===== src/rtl/ram_arbiter.sv =====
// Two-master arbiter for the single-port data RAM: IDLE -> ISSUE -> WAIT -> RESPOND, registered outputs.
// Define RAM_ARBITER_FIXED_PRIORITY_EN to make master 0 win every tie instead of round-robin.
module ram_arbiter #(
  parameter int ADDRESS_WIDTH = 10,
  parameter int DATA_WIDTH    = 32,
  parameter int RAM_LATENCY   = 1
) (
  input  logic                      clock,
  input  logic                      reset,
  input  logic                      m0_request,
  input  logic                      m0_write,
  input  logic [ADDRESS_WIDTH-1:0]  m0_address,
  input  logic [DATA_WIDTH-1:0]     m0_write_data,
  input  logic [DATA_WIDTH/8-1:0]   m0_byte_select,
  output logic                      m0_ready,
  output logic [DATA_WIDTH-1:0]     m0_read_data,
  input  logic                      m1_request,
  input  logic                      m1_write,
  input  logic [ADDRESS_WIDTH-1:0]  m1_address,
  input  logic [DATA_WIDTH-1:0]     m1_write_data,
  input  logic [DATA_WIDTH/8-1:0]   m1_byte_select,
  output logic                      m1_ready,
  output logic [DATA_WIDTH-1:0]     m1_read_data,
  output logic                      ram_enable,
  output logic                      ram_write,
  output logic [ADDRESS_WIDTH-1:0]  ram_address,
  output logic [DATA_WIDTH-1:0]     ram_write_data,
  output logic [DATA_WIDTH/8-1:0]   ram_byte_select,
  input  logic [DATA_WIDTH-1:0]     ram_read_data,
  output logic                      grant_owner,
  output logic                      busy
);

  localparam int BW = DATA_WIDTH / 8;
  localparam logic [3:0] LATENCY = 4'(RAM_LATENCY);

  typedef enum logic [1:0] {
    ST_IDLE    = 2'd0,
    ST_ISSUE   = 2'd1,
    ST_WAIT    = 2'd2,
    ST_RESPOND = 2'd3
  } state_t;

  state_t                   state_q, state_d;
  logic [3:0]               cnt_q, cnt_d;
  logic                     owner_q, owner_d;
  logic                     write_q, write_d;
  logic [ADDRESS_WIDTH-1:0] addr_q, addr_d;
  logic [DATA_WIDTH-1:0]    wdata_q, wdata_d;
  logic [BW-1:0]            bsel_q, bsel_d;

  logic                     ram_enable_q, ram_enable_d;
  logic                     ram_write_q, ram_write_d;
  logic [ADDRESS_WIDTH-1:0] ram_address_q, ram_address_d;
  logic [DATA_WIDTH-1:0]    ram_write_data_q, ram_write_data_d;
  logic [BW-1:0]            ram_byte_select_q, ram_byte_select_d;
  logic                     grant_owner_q, grant_owner_d;
  logic                     busy_q, busy_d;
  logic                     m0_ready_q, m0_ready_d;
  logic                     m1_ready_q, m1_ready_d;
  logic [DATA_WIDTH-1:0]    m0_read_data_q, m0_read_data_d;
  logic [DATA_WIDTH-1:0]    m1_read_data_q, m1_read_data_d;

  logic grant_m1;
  logic capture;

`ifdef RAM_ARBITER_FIXED_PRIORITY_EN
  // Master 0 wins every tie; master 1 only gets the RAM when master 0 is quiet
  always_comb begin
    grant_m1 = m1_request & ~m0_request;
  end
`else
  logic rr_q, rr_d;

  // Tie-break pointer: 0 favours master 0; after each transaction it points at the non-owner
  always_comb begin
    grant_m1 = m1_request & (~m0_request | rr_q);
    rr_d     = (state_q == ST_RESPOND) ? ~owner_q : rr_q;
  end

  // Round-robin pointer register
  always_ff @(posedge clock or negedge reset) begin
    if (!reset) begin
      rr_q <= 1'b0;
    end else begin
      rr_q <= rr_d;
    end
  end
`endif

  // Next-state logic; the request is latched on grant so later master-side changes are ignored
  always_comb begin
    state_d = state_q;
    cnt_d   = cnt_q;
    owner_d = owner_q;
    write_d = write_q;
    addr_d  = addr_q;
    wdata_d = wdata_q;
    bsel_d  = bsel_q;
    case (state_q)
      ST_IDLE: begin
        if (m0_request | m1_request) begin
          state_d = ST_ISSUE;
          owner_d = grant_m1;
          write_d = grant_m1 ? m1_write       : m0_write;
          addr_d  = grant_m1 ? m1_address     : m0_address;
          wdata_d = grant_m1 ? m1_write_data  : m0_write_data;
          bsel_d  = grant_m1 ? m1_byte_select : m0_byte_select;
        end else begin
          state_d = ST_IDLE;
        end
      end
      ST_ISSUE: begin
        cnt_d   = LATENCY;
        state_d = ST_WAIT;
      end
      ST_WAIT: begin
        if (cnt_q <= 4'd1) begin
          cnt_d   = 4'd0;
          state_d = ST_RESPOND;
        end else begin
          cnt_d   = cnt_q - 4'd1;
        end
      end
      ST_RESPOND: begin
        state_d = ST_IDLE;
      end
      default: begin
        state_d = ST_IDLE;
        cnt_d   = 4'd0;
      end
    endcase
  end

  // Output logic: every output is the registered image of the state being entered
  always_comb begin
    ram_enable_d      = (state_d == ST_ISSUE);
    ram_write_d       = ram_enable_d ? write_d : 1'b0;
    ram_address_d     = ram_enable_d ? addr_d  : {ADDRESS_WIDTH{1'b0}};
    ram_write_data_d  = ram_enable_d ? wdata_d : {DATA_WIDTH{1'b0}};
    ram_byte_select_d = ram_enable_d ? bsel_d  : {BW{1'b0}};
    busy_d            = (state_d != ST_IDLE);
    grant_owner_d     = busy_d ? owner_d : 1'b0;
    m0_ready_d        = (state_d == ST_RESPOND) & ~owner_d;
    m1_ready_d        = (state_d == ST_RESPOND) &  owner_d;
    capture           = (state_q == ST_WAIT) & (state_d == ST_RESPOND) & ~write_q;
    m0_read_data_d    = (capture & ~owner_q) ? ram_read_data : m0_read_data_q;
    m1_read_data_d    = (capture &  owner_q) ? ram_read_data : m1_read_data_q;
  end

  // State, latched request and registered outputs; reset aborts any access in flight
  always_ff @(posedge clock or negedge reset) begin
    if (!reset) begin
      state_q           <= ST_IDLE;
      cnt_q             <= 4'd0;
      owner_q           <= 1'b0;
      write_q           <= 1'b0;
      addr_q            <= {ADDRESS_WIDTH{1'b0}};
      wdata_q           <= {DATA_WIDTH{1'b0}};
      bsel_q            <= {BW{1'b0}};
      ram_enable_q      <= 1'b0;
      ram_write_q       <= 1'b0;
      ram_address_q     <= {ADDRESS_WIDTH{1'b0}};
      ram_write_data_q  <= {DATA_WIDTH{1'b0}};
      ram_byte_select_q <= {BW{1'b0}};
      grant_owner_q     <= 1'b0;
      busy_q            <= 1'b0;
      m0_ready_q        <= 1'b0;
      m1_ready_q        <= 1'b0;
      m0_read_data_q    <= {DATA_WIDTH{1'b0}};
      m1_read_data_q    <= {DATA_WIDTH{1'b0}};
    end else begin
      state_q           <= state_d;
      cnt_q             <= cnt_d;
      owner_q           <= owner_d;
      write_q           <= write_d;
      addr_q            <= addr_d;
      wdata_q           <= wdata_d;
      bsel_q            <= bsel_d;
      ram_enable_q      <= ram_enable_d;
      ram_write_q       <= ram_write_d;
      ram_address_q     <= ram_address_d;
      ram_write_data_q  <= ram_write_data_d;
      ram_byte_select_q <= ram_byte_select_d;
      grant_owner_q     <= grant_owner_d;
      busy_q            <= busy_d;
      m0_ready_q        <= m0_ready_d;
      m1_ready_q        <= m1_ready_d;
      m0_read_data_q    <= m0_read_data_d;
      m1_read_data_q    <= m1_read_data_d;
    end
  end

  assign ram_enable      = ram_enable_q;
  assign ram_write       = ram_write_q;
  assign ram_address     = ram_address_q;
  assign ram_write_data  = ram_write_data_q;
  assign ram_byte_select = ram_byte_select_q;
  assign grant_owner     = grant_owner_q;
  assign busy            = busy_q;
  assign m0_ready        = m0_ready_q;
  assign m1_ready        = m1_ready_q;
  assign m0_read_data    = m0_read_data_q;
  assign m1_read_data    = m1_read_data_q;

endmodule


===== config.mk =====
export PLATFORM = ihp-sg13g2
export DESIGN_NAME = ram_arbiter
export DESIGN_NICKNAME = d
export VERILOG_FILES = /design/src/rtl/ram_arbiter.sv
export SDC_FILE = /design/constraint.sdc
export NUM_CORES = 1
export LEC_CHECK = 0
export ABC_AREA = 1
export BUFFER_PORTS_ARGS = -buffer_cell sg13g2_buf_2
export CAP_MARGIN = 10
export CORE_MARGIN = 20
export CORE_UTILIZATION = 48
export CTS_CLUSTER_SIZE = 5
export DETAILED_ROUTE_END_ITERATION = 6
export PLACE_DENSITY = 0.86
export SETUP_SLACK_MARGIN = 0.05
export SLEW_MARGIN = 20
export SYNTH_ARGS = -nofsm -noshare
export SYNTH_HDL_FRONTEND = slang
export SYNTH_SLANG_ARGS = --single-unit
export TNS_END_PERCENT = 5

===== constraint.sdc =====
create_clock -name clock -period 1.3 [get_ports clock]
set_clock_uncertainty 0.05 [all_clocks]
set_input_delay 0.065 -clock clock [delete_from_list [all_inputs] [get_ports clock]]
set_output_delay 0.065 -clock clock [all_outputs]
set_load 0.05 [all_outputs]

==> results of run 1 <==
## registers in the layout, summed over array words and instances (netlist names)
register and count:
m0_read_data 32, m1_read_data 32, ram_write_data 32, ram_address 10, cnt_q 4, ram_byte_select 4
state_q 2, busy 1, grant_owner 1, m0_ready 1, m1_ready 1, owner_q 1
ram_enable 1, ram_write 1, rr_q 1, write_q 1
## final cells by class
type,count,area share [%]
Inverter,58,2.11
Multi-Input combinational cell,324,17.5
Clock buffer,49,9.49
Timing Repair Buffer,464,32.2
Sequential cell,125,38.6
Clock inverter,3,0.103
## synthesized netlist by cell type
| library cell | n | share of area (%) |
|---|---|---|
| nor2_2 | 2 | 0.22 |
| nor4_1 | 1 | 0.11 |
| nand3_1 | 65 | 5.9 |
| xor2_1 | 1 | 0.15 |
| xnor2_1 | 1 | 0.15 |
| inv_2 | 1 | 0.073 |
| inv_1 | 54 | 2.9 |
| inv_4 | 3 | 0.33 |
| dfrbpq_1 | 125 | 61 |
| buf_16 | 6 | 2.7 |
| nand2_1 | 121 | 8.8 |
| nor3_1 | 1 | 0.091 |
| buf_2 | 10 | 0.91 |
| buf_8 | 13 | 3.1 |
| a22oi_1 | 1 | 0.11 |
| nand2b_1 | 2 | 0.18 |
| nor3_2 | 2 | 0.33 |
| o21ai_1 | 53 | 4.8 |
| buf_1 | 4 | 0.29 |
| nand2_2 | 18 | 2.0 |
| a21oi_1 | 47 | 4.3 |
| buf_4 | 4 | 0.58 |
| nand4_1 | 2 | 0.22 |
| nor2_1 | 7 | 0.51 |
## layer usage
layer | up-vias | track usage, % | part of all wire (%)
Metal5 | - | 0.426 | 1.5
Metal4 | 46 | 1.52 | 9.6
Metal3 | 524 | 22.2 | 44
Metal2 | 3058 | 34.0 | 45
Metal1 | 2817 | - | -
## worst paths after layout
kind                                       to  slack, ns  cells past startpoint
max                        ram_byte_select[2]     -0.008                      7
min                                 ram_write       0.12                      5
max reg2reg                ram_byte_select[2]     -0.008                      7
min reg2reg                   m0_read_data[9]       0.23                      2
max in group asynchronous  ram_byte_select[3]       0.41                      4
min in group asynchronous            cnt_q[2]       0.26                      2
## repair_timing
| item | 4_1_cts | 5_1_grt |
|---|---|---|
| gates resized for setup | 0 | 9 |
| setup buffers | 0 | 5 |
| setup endpoints to repair | 0 | 28 |
| hold buffers | 129 | 0 |
| hold endpoints to repair | 114 | 0 |
## metrics by stage
step / util (%) / hold WS [ns] / worst slack (ns) / setup TNS, ns / instances
2_1_floorplan: - / 0.112 / 0.389 / 0 / 544
3_3_place_gp: 60.4 / 0.178 / 0.178 / 0 / 837
3_5_place_dp: 60.4 / 0.182 / 0.137 / 0 / 837
4_1_cts: 78.4 / 0.0185 / 0.108 / 0 / 1018
5_1_grt: 78.7 / 0.114 / -0.0694 / -0.0783 / 1023
6_report: 78.7 / 0.123 / -0.00797 / -0.00797 / 1023
## cell families after synthesis
group,Yosys count,synth area share [%]
DFF,125,61.3
AOI/OAI and AO/OA,101,9.19
and+or+nand+nor,221,18.3
buffers and inverters,95,10.9
xor gates and xnor gates,2,0.291
## critical path: stages, from the launching register on
cell and delay [ns]:
dfrbpq_1 0.19, inv_1 0.06, nand2_1 0.08, nand2_1 0.10
buf_2 0.16, buf_1 0.20, o21ai_1 0.15, a21oi_1 0.16
## power by group through the flow
stage	logic (uW)	clock network, uW	registers, uW
floorplan	2100	0	10200
finish	6730	5210	7990
CTS	6290	5130	7910
detailed placement	5980	0	7910
global placement	5880	0	7870
global route	7040	5420	8070
==> out/metrics.yaml, run 1 <==
run_status:
  status: "finished, violations left"
  violations: "max-fanout violations, negative setup slack"
finish:
  final_cell_area_sq_um: 15900
  fillers: 642
  drive_above_1_share_pct: 33.3
  layout_commonest_cell: "buf_2"
  n_antenna_cell: 0
  ff_latch_area_sq_um: 6130
  multi_input_area_sq_um: 2780
  area_growth_pct: 58.7
  final_cell_mix: "buf_2 (257), dlygate4sd3_1 (129), dfrbpq_1 (123)"
  nNetsFinal: 1152
place:
  place.gp.congestion: 0.656
  dp_hpwl_um: 20200
  port_buffers: 245
  postPlaceCellArea_sq_um: 12200
power_and_ir_drop:
  p_seq_share_pct: 40.1
  combPwrFrac_pct: 33.8
  leakage_uw: 0.463
  powerDensity_nw_per_um2: 1260
  switchingPower_uw: 6940
  swShare_pct: 34.8
  internal-power_uw: 13000
  clkPwrFrac_pct: 26.1
  power_uw: 19900
  vdd_drop_max_uv: 102000
floorplanning:
  io_pins: 246
  die_w_um: 184
  nWellTaps: 0
  initial_core_util_pct: 49.6
  fp-row-count: 37
  die_area_sq_um: 34000
  design.core.area_sq_um: 20100
  fp.dieH_um: 184
critical_path:
  crit_arrival_ns: 1.46
  worstReg2RegStart: "rr_q"
  startpoint: "rr_q"
  cp_max_fo: 8
  start_kind: "flip-flop"
  cp.required_ns: 1.45
  critical_path_class: "reg -> reg"
  critPathCaptureType: "flip-flop"
synthesis:
  syn_area_per_cell_sq_um: 18.4
  ys_ff_latch: 125
  netlist_area_sq_um: 9990
  synthCells: 544
  syn_nets: 674
  yosysSeqAreaShare_pct: 61.3
  ys_types: 24
  synth_warnings: 1
sta:
  slew_headroom_pct: 90.0
  fin_ws_ns: -0.00797
  finalCriticalPeriod_ns: 1.31
  finalCritPeriodShare_pct: 101
  tightest_slew_ns: 0.250
  hold_violations: 0
  drv_fanout: 1
  fmax_mhz: 765
  setup_viol: 1
  drv_slew: 0
  rsz0062_at_grt: "yes"
routing:
  drtAntennaViolNets: 0
  wirelength_metal2_um: 17300
  vias: 6445
  dr_wl_metal4_um: 3670
  viasPerCell: 6.30
  routedWlPerCell_um: 37.4
  drtIter0Drc: 704
  first_pass_iters: 5
  wirelength_um: 38200
  drc: 0
  route.metal3.wl_um: 16700
global_route:
  track_usage_pct: 14.2
  antenna_found_initial: 0
  grt_pass1_wl_um: 52000
  grt_pass1_vias: 6387
  grt-ovfl-total: 0
  grt_max_degree: 17
hold_path:
  min_from: "m0_request"
  holdCritPathClass: "in -> reg"
cts:
  numClockSinks: 125
  cts-root-buf: "buf_8"
  path_clk_slew_ns: 0.02
  cts_max_path_buffers: 3
  cts_buffers: 49
  clkLatencyLatePin_ns: 0.36
  cts_tree: "done"
  htree_levels: 5
flow_run:
  maxCapViolations: 0
No activity file was read; power rests on OpenSTA's default activity.
==> inputs of run 2 (changes only) <==
- CORE_UTILIZATION: 48 -> 29
- PLACE_DENSITY: 0.86 -> 0.57
==> run 2 against run 1 <==
The flow finishes with violations (max-fanout violations); combinational power decreased by 5.9%; critical path depth unchanged; highest routed layer unchanged; via count decreased by 13%; routed wire length decreased by 18%; critical endpoint is now ram_write_data[29]; first-iteration DRC count decreased by 60%; largest power group unchanged; hold slack improved by 0.071 ns; power decreased by 3.1%; clock power decreased by 2%.
==> out/metrics.yaml, run 2 (synthesized netlist as in run 1, its figures left out) <==
global_route:
  track_usage_pct: 8.09  # -6.1 points
  grt_max_degree: 17  # unchanged
  grt-ovfl-total: 0  # unchanged
  antenna_found_initial: 0  # unchanged
  grt_pass1_vias: 5913  # -7.4%
  grt_pass1_wl_um: 45600  # -12%
finish:
  final_cell_mix: "buf_2 (260), dlygate4sd3_1 (131), dfrbpq_1 (125)"
  nNetsFinal: 1151  # -0.087%
  layout_commonest_cell: "buf_2"
  n_antenna_cell: 0  # unchanged
  fillers: 1881  # +190%
  area_growth_pct: 58.5
  drive_above_1_share_pct: 33.4  # about the same
routing:
  wirelength_um: 31300  # -18%
  drtAntennaViolNets: 0  # unchanged
  drtIter0Drc: 283  # -60%
  routedWlPerCell_um: 30.6  # -18%
  vias: 5603  # -13%
  drc: 0  # unchanged
  first_pass_iters: 4  # -1
  viasPerCell: 5.48  # -13%
sta:
  finalCriticalPeriod_ns: 1.20  # -0.110 ns
  finalSetupTns_ns: 0  # +0.00797 ns
  drv_slew: 0  # unchanged
  fmax_mhz: 835  # +9.2%
  rsz0062_at_grt: "yes"
  fin_ws_ns: 0.102  # +0.110 ns
  setup_viol: 0  # -1
  drv_fanout: 1  # unchanged
  hold_violations: 0  # unchanged
  finalCritPeriodShare_pct: 92.1  # -8.5 points
  tightest_slew_ns: 0.300  # +0.0506 ns
  slew_headroom_pct: 88.0  # -2.0 points
critical_path:
  cp.required_ns: 1.49  # +0.04 ns
  max_stage_delay_ns: 0.25  # +0.05 ns
  cp_cell_sequence: "inv_1, nand2_1, nand2_1, buf_4, buf_1, o21ai_1, a21oi_1"
  critPathCaptureType: "flip-flop"
  start_kind: "flip-flop"
  r2r_cells: 7  # unchanged
  critical_path_class: "reg -> reg"
  slowest_stage: "nand2_1"
  worstReg2RegStart: "rr_q"
  cp_max_fo: 8  # unchanged
  critical_path.most_common_cell: "nand2_1"
  crit_arrival_ns: 1.39  # -0.07 ns
  reg2reg_slack_ns: 0.10  # +0.11 ns
  reg2reg_to: "ram_write_data[29]"
floorplanning:
  initial_core_util_pct: 29.7  # -20 points
  nWellTaps: 0  # unchanged
  fp.dieH_um: 226  # +22%
  fp-row-count: 48  # +30%
  io_pins: 246  # unchanged
  die_w_um: 226  # +22%
  design.core.area_sq_um: 33600  # +67%
  die_area_sq_um: 50900  # +50%
cts:
  cts_tree: "done"
  post-cts-setup-buffers: 0  # unchanged
  cts_max_path_buffers: 3  # unchanged
  clkLatencyLatePin_ns: 0.37  # about the same
  htree_levels: 5  # unchanged
  cts_buffers: 49  # unchanged
  cts-root-buf: "buf_8"
  numClockSinks: 125  # unchanged
  path_clk_slew_ns: 0.02  # about the same
power_and_ir_drop:
  vdd_drop_max_uv: 12400  # -88%
  powerDensity_nw_per_um2: 1220  # -3.0%
  leakage_uw: 1.27  # +170%
flow_run:
  maxCapViolations: 0  # unchanged
place:
  dp_slack_ns: 0.0309  # -0.106 ns
  place.gp.congestion: 0.626  # -4.5%
  port_buffers: 245  # unchanged
  dp_hpwl_um: 21100  # +4.3%
hold_path:
  min_from: "m0_address[0]"
  min_to: "ram_address[0]"
  holdCritPathClass: "in -> reg"
  hold_path_depth: 4  # -1
run_status:
  status: "finished, violations left"
  violations: "max-fanout violations"
run 2: changes by cell type in the layout (fill, tap and decap cells not counted), sizes merged:
| cell | previous run | this run |
|---|---|---|
| buf | 384 | 381 |
| dlygate4sd3 | 129 | 131 |
run 2: worst max-delay path, delay by kind of cell (launching register included):
family                 cells  cell delay, ns
AO/OA/AOI/OAI              2            0.19
buffers and inverters      3            0.36
flip-flops                 1            0.18
AND/OR/NAND/NOR            2            0.29
run 2: through the flow:
step	instances	util [%]	area [sq um]	hold slack [ns]	total power [uW]
after floorplan	544	-	9990	0.112	12300
after global placement	837	36.1	12100	0.182	13900
after detailed placement	839	36.2	12200	0.182	13900
after CTS	1022	47.1	15800	0.166	19300
after global routing	1022	47.1	15800	0.169	20200
final	1022	47.1	15800	0.194	19300
run 2: final cells by class:
class / count / area (sq um) / area share [%]
Timing Repair Buffer: 463 / 5080 / 32.1
Inverter: 58 / 334 / 2.11
Sequential cell: 125 / 6120 / 38.7
Clock inverter: 3 / 16.3 / 0.103
Clock buffer: 49 / 1500 / 9.50
Multi-Input combinational cell: 324 / 2780 / 17.5
run 2: timing repair:
action,CTS,global route
hold buffers,131,0
gates resized for setup,1,2
endpoints found under the setup margin,3,13
endpoints found under the hold margin,114,0
run 2: report_power, final:
part,switching [uW],internal (uW)
registers,519,7380
clock network,1440,3650
logic,4420,1910
total,6380,12900
run 2: worst max path at each step:
stage | start | endpoint | depth (start not counted)
finish | rr_q | ram_write_data[29] | 7
global route | rr_q | ram_write_data[29] | 7
CTS | cnt_q[1] | m1_read_data[3] | 8
detailed placement | cnt_q[1] | m1_read_data[4] | 8
global placement | rr_q | ram_write_data[29] | 7
floorplan | cnt_q[1] | m0_read_data[0] | 7
run 2: per-layer routing:
metal	GRT usage, %	wire [um]	vias to the layer above
Metal1	-	-	2814
Metal2	18.3	14600	2582
Metal3	13.8	15100	201
Metal4	0.818	1580	6
Metal5	0	47	-
==> inputs of run 3 (changes only) <==
- RECOVER_POWER: default -> 50
==> run 3 against run 2 <==
The flow still finishes with violations (max-fanout violations); hold slack worse by 0.0013 ns; register-to-register slack barely moved; via count rose by 0.18%; global-route usage is the same; utilization fell by 0.55 points; routed wire length down 0.13%; fmax is 0.22% higher; die area unchanged; critical path depth is the same; first-iteration DRC count grew 1.8%; combinational power decreased by 3.9%.
==> out/metrics.yaml, run 3 (synthesized netlist as in run 1, its figures left out) <==
floorplanning:
  design.core.area_sq_um: 33600  # unchanged
  die_w_um: 226  # unchanged
  fp.dieH_um: 226  # unchanged
  nWellTaps: 0  # unchanged
  initial_core_util_pct: 29.7  # unchanged
  die_area_sq_um: 50900  # unchanged
  fp-row-count: 48  # unchanged
  io_pins: 246  # unchanged
sta:
  drv_fanout: 1  # unchanged
  fmax_mhz: 837  # +0.22%
  finalCriticalPeriod_ns: 1.20  # -0.00265 ns
  finalSetupTns_ns: 0  # unchanged
  drv_slew: 0  # unchanged
  finalCritPeriodShare_pct: 91.9  # -0.20 points
  slew_headroom_pct: 88.0  # about the same
  tightest_slew_ns: 0.300  # -0.000193 ns
  setup_viol: 0  # unchanged
  rsz0062_at_grt: "yes"
  hold_violations: 0  # unchanged
power_and_ir_drop:
  vdd_drop_max_uv: 12700  # +2.5%
  p_seq_share_pct: 41.4  # +0.5 points
  clkPwrFrac_pct: 26.7  # +0.3 points
  leakage_uw: 1.27  # -0.19%
  internal-power_uw: 12700  # -1.9%
  swShare_pct: 33.3  # +0.33 points
  powerDensity_nw_per_um2: 1220  # -0.25%
  switchingPower_uw: 6350  # -0.42%
  combPwrFrac_pct: 31.9  # -0.9 points
cts:
  post-cts-setup-buffers: 0  # unchanged
  htree_levels: 5  # unchanged
  cts_buffers: 49  # unchanged
  cts-root-buf: "buf_8"
  cts_tree: "done"
  cts_max_path_buffers: 3  # unchanged
  clkLatencyLatePin_ns: 0.37  # about the same
  numClockSinks: 125  # unchanged
  path_clk_slew_ns: 0.02  # about the same
critical_path:
  cp_max_fo: 8  # unchanged
  critical_path_class: "reg -> reg"
  cp_cell_sequence: "inv_1, nand2_1, nand2_1, buf_1, buf_1, o21ai_1, a21oi_1"
  crit_arrival_ns: 1.37  # -0.02 ns
  cp.required_ns: 1.47  # -0.02 ns
  start_kind: "flip-flop"
  critPathCaptureType: "flip-flop"
  slowest_stage: "nand2_1"
  max_stage_delay_ns: 0.25  # about the same
run_status:
  violations: "max-fanout violations"
  status: "finished, violations left"
global_route:
  grt_max_degree: 17  # unchanged
  grt_pass1_vias: 5913  # unchanged
  track_usage_pct: 8.09  # unchanged
  grt-ovfl-total: 0  # unchanged
  antenna_found_initial: 0  # unchanged
  grt_pass1_wl_um: 45600  # unchanged
finish:
  final_cell_mix: "buf_1 (164), buf_2 (162), dlygate4sd3_1 (131)"
  n_antenna_cell: 0  # unchanged
  drive_above_1_share_pct: 23.7  # -9.7 points
  area_growth_pct: 56.7
  layout_commonest_cell: "buf_1"
  final_cell_area_sq_um: 15700  # -1.2%
  nNetsFinal: 1151  # unchanged
  fillers: 1934  # +2.8%
hold_path:
  holdCritPathClass: "in -> reg"
routing:
  drtIter0Drc: 288  # +1.8%
  vias: 5613  # +0.18%
  routedWlPerCell_um: 30.6  # -0.13%
  wirelength_um: 31300  # -0.13%
  drtAntennaViolNets: 0  # unchanged
  viasPerCell: 5.49  # +0.18%
  drc: 0  # unchanged
  first_pass_iters: 4  # unchanged
place:
  port_buffers: 245  # unchanged
  dp_hpwl_um: 21100  # unchanged
  postPlaceCellArea_sq_um: 12200  # unchanged
  place.gp.congestion: 0.626  # unchanged
flow_run:
  maxCapViolations: 0  # unchanged
run 3: changes by cell type in the layout (fill, tap and decap cells not counted):
| cell | delta |
|---|---|
| inv_4 | -1 |
| inv_1 | +1 |
| buf_1 | +98 |
| buf_2 | -98 |
run 3: what timing repair did:
item / 4_1_cts / 5_1_grt
gates resized for setup: 1 / 2
hold buffers: 131 / 0
endpoints found under the setup margin: 3 / 13
endpoints found under the hold margin: 114 / 0
run 3: layout make-up:
| type | instances | area [sq um] | share of cell area, % |
|---|---|---|---|
| Sequential cell | 125 | 6120 | 39.1 |
| Timing Repair Buffer | 463 | 4900 | 31.3 |
| Multi-Input combinational cell | 324 | 2780 | 17.7 |
| Clock buffer | 49 | 1500 | 9.61 |
| Inverter | 58 | 328 | 2.10 |
| Clock inverter | 3 | 16.3 | 0.104 |
run 3: routing by layer:
layer,routed length [um],vias to the layer above,global-route usage (%)
Metal5,49,-,0
Metal4,1640,4,0.818
Metal3,15200,194,13.8
Metal2,14400,2600,18.3
Metal1,-,2815,-
run 3: final timing paths:
check	start	end	slack, ns	cells past startpoint
min in group asynchronous	reset	ram_write_data[31]	0.37	2
max	rr_q	ram_write_data[17]	0.10	7
max in group asynchronous	reset	ram_byte_select[2]	0.30	4
max reg2reg	rr_q	ram_write_data[17]	0.10	7
min	m0_address[0]	ram_address[0]	0.19	4
min reg2reg	m1_read_data[15]	m1_read_data[15]	0.23	2
run 3: per-stage QoR:
stage	hold slack (ns)	setup WS (ns)	util [%]	std cells	power, uW
finish	0.193	0.105	46.6	1022	19000
global route	0.169	0.0131	46.6	1022	19900
CTS	0.166	0.109	47.1	1022	19300
detailed placement	0.182	0.0309	36.2	839	13900
global placement	0.182	0.155	36.1	837	13900
floorplan	0.112	0.389	-	544	12300
run 3: power by group through the flow:
| stage | Clock, uW | Sequential [uW] | Combinational [uW] |
|---|---|---|---|
| 2_1_floorplan | 0 | 10200 | 2100 |
| 3_3_place_gp | 0 | 7940 | 5930 |
| 3_5_place_dp | 0 | 7940 | 5990 |
| 4_1_cts | 5160 | 7910 | 6270 |
| 5_1_grt | 5370 | 8010 | 6530 |
| 6_report | 5080 | 7890 | 6080 |
run 3: worst max-delay path: cells and delay by family, from the launching register on:
family	cells	cell delay [ns]
AO/OA/AOI/OAI	2	0.17
buffers and inverters	3	0.36
flip-flops	1	0.18
AND/OR/NAND/NOR	2	0.29
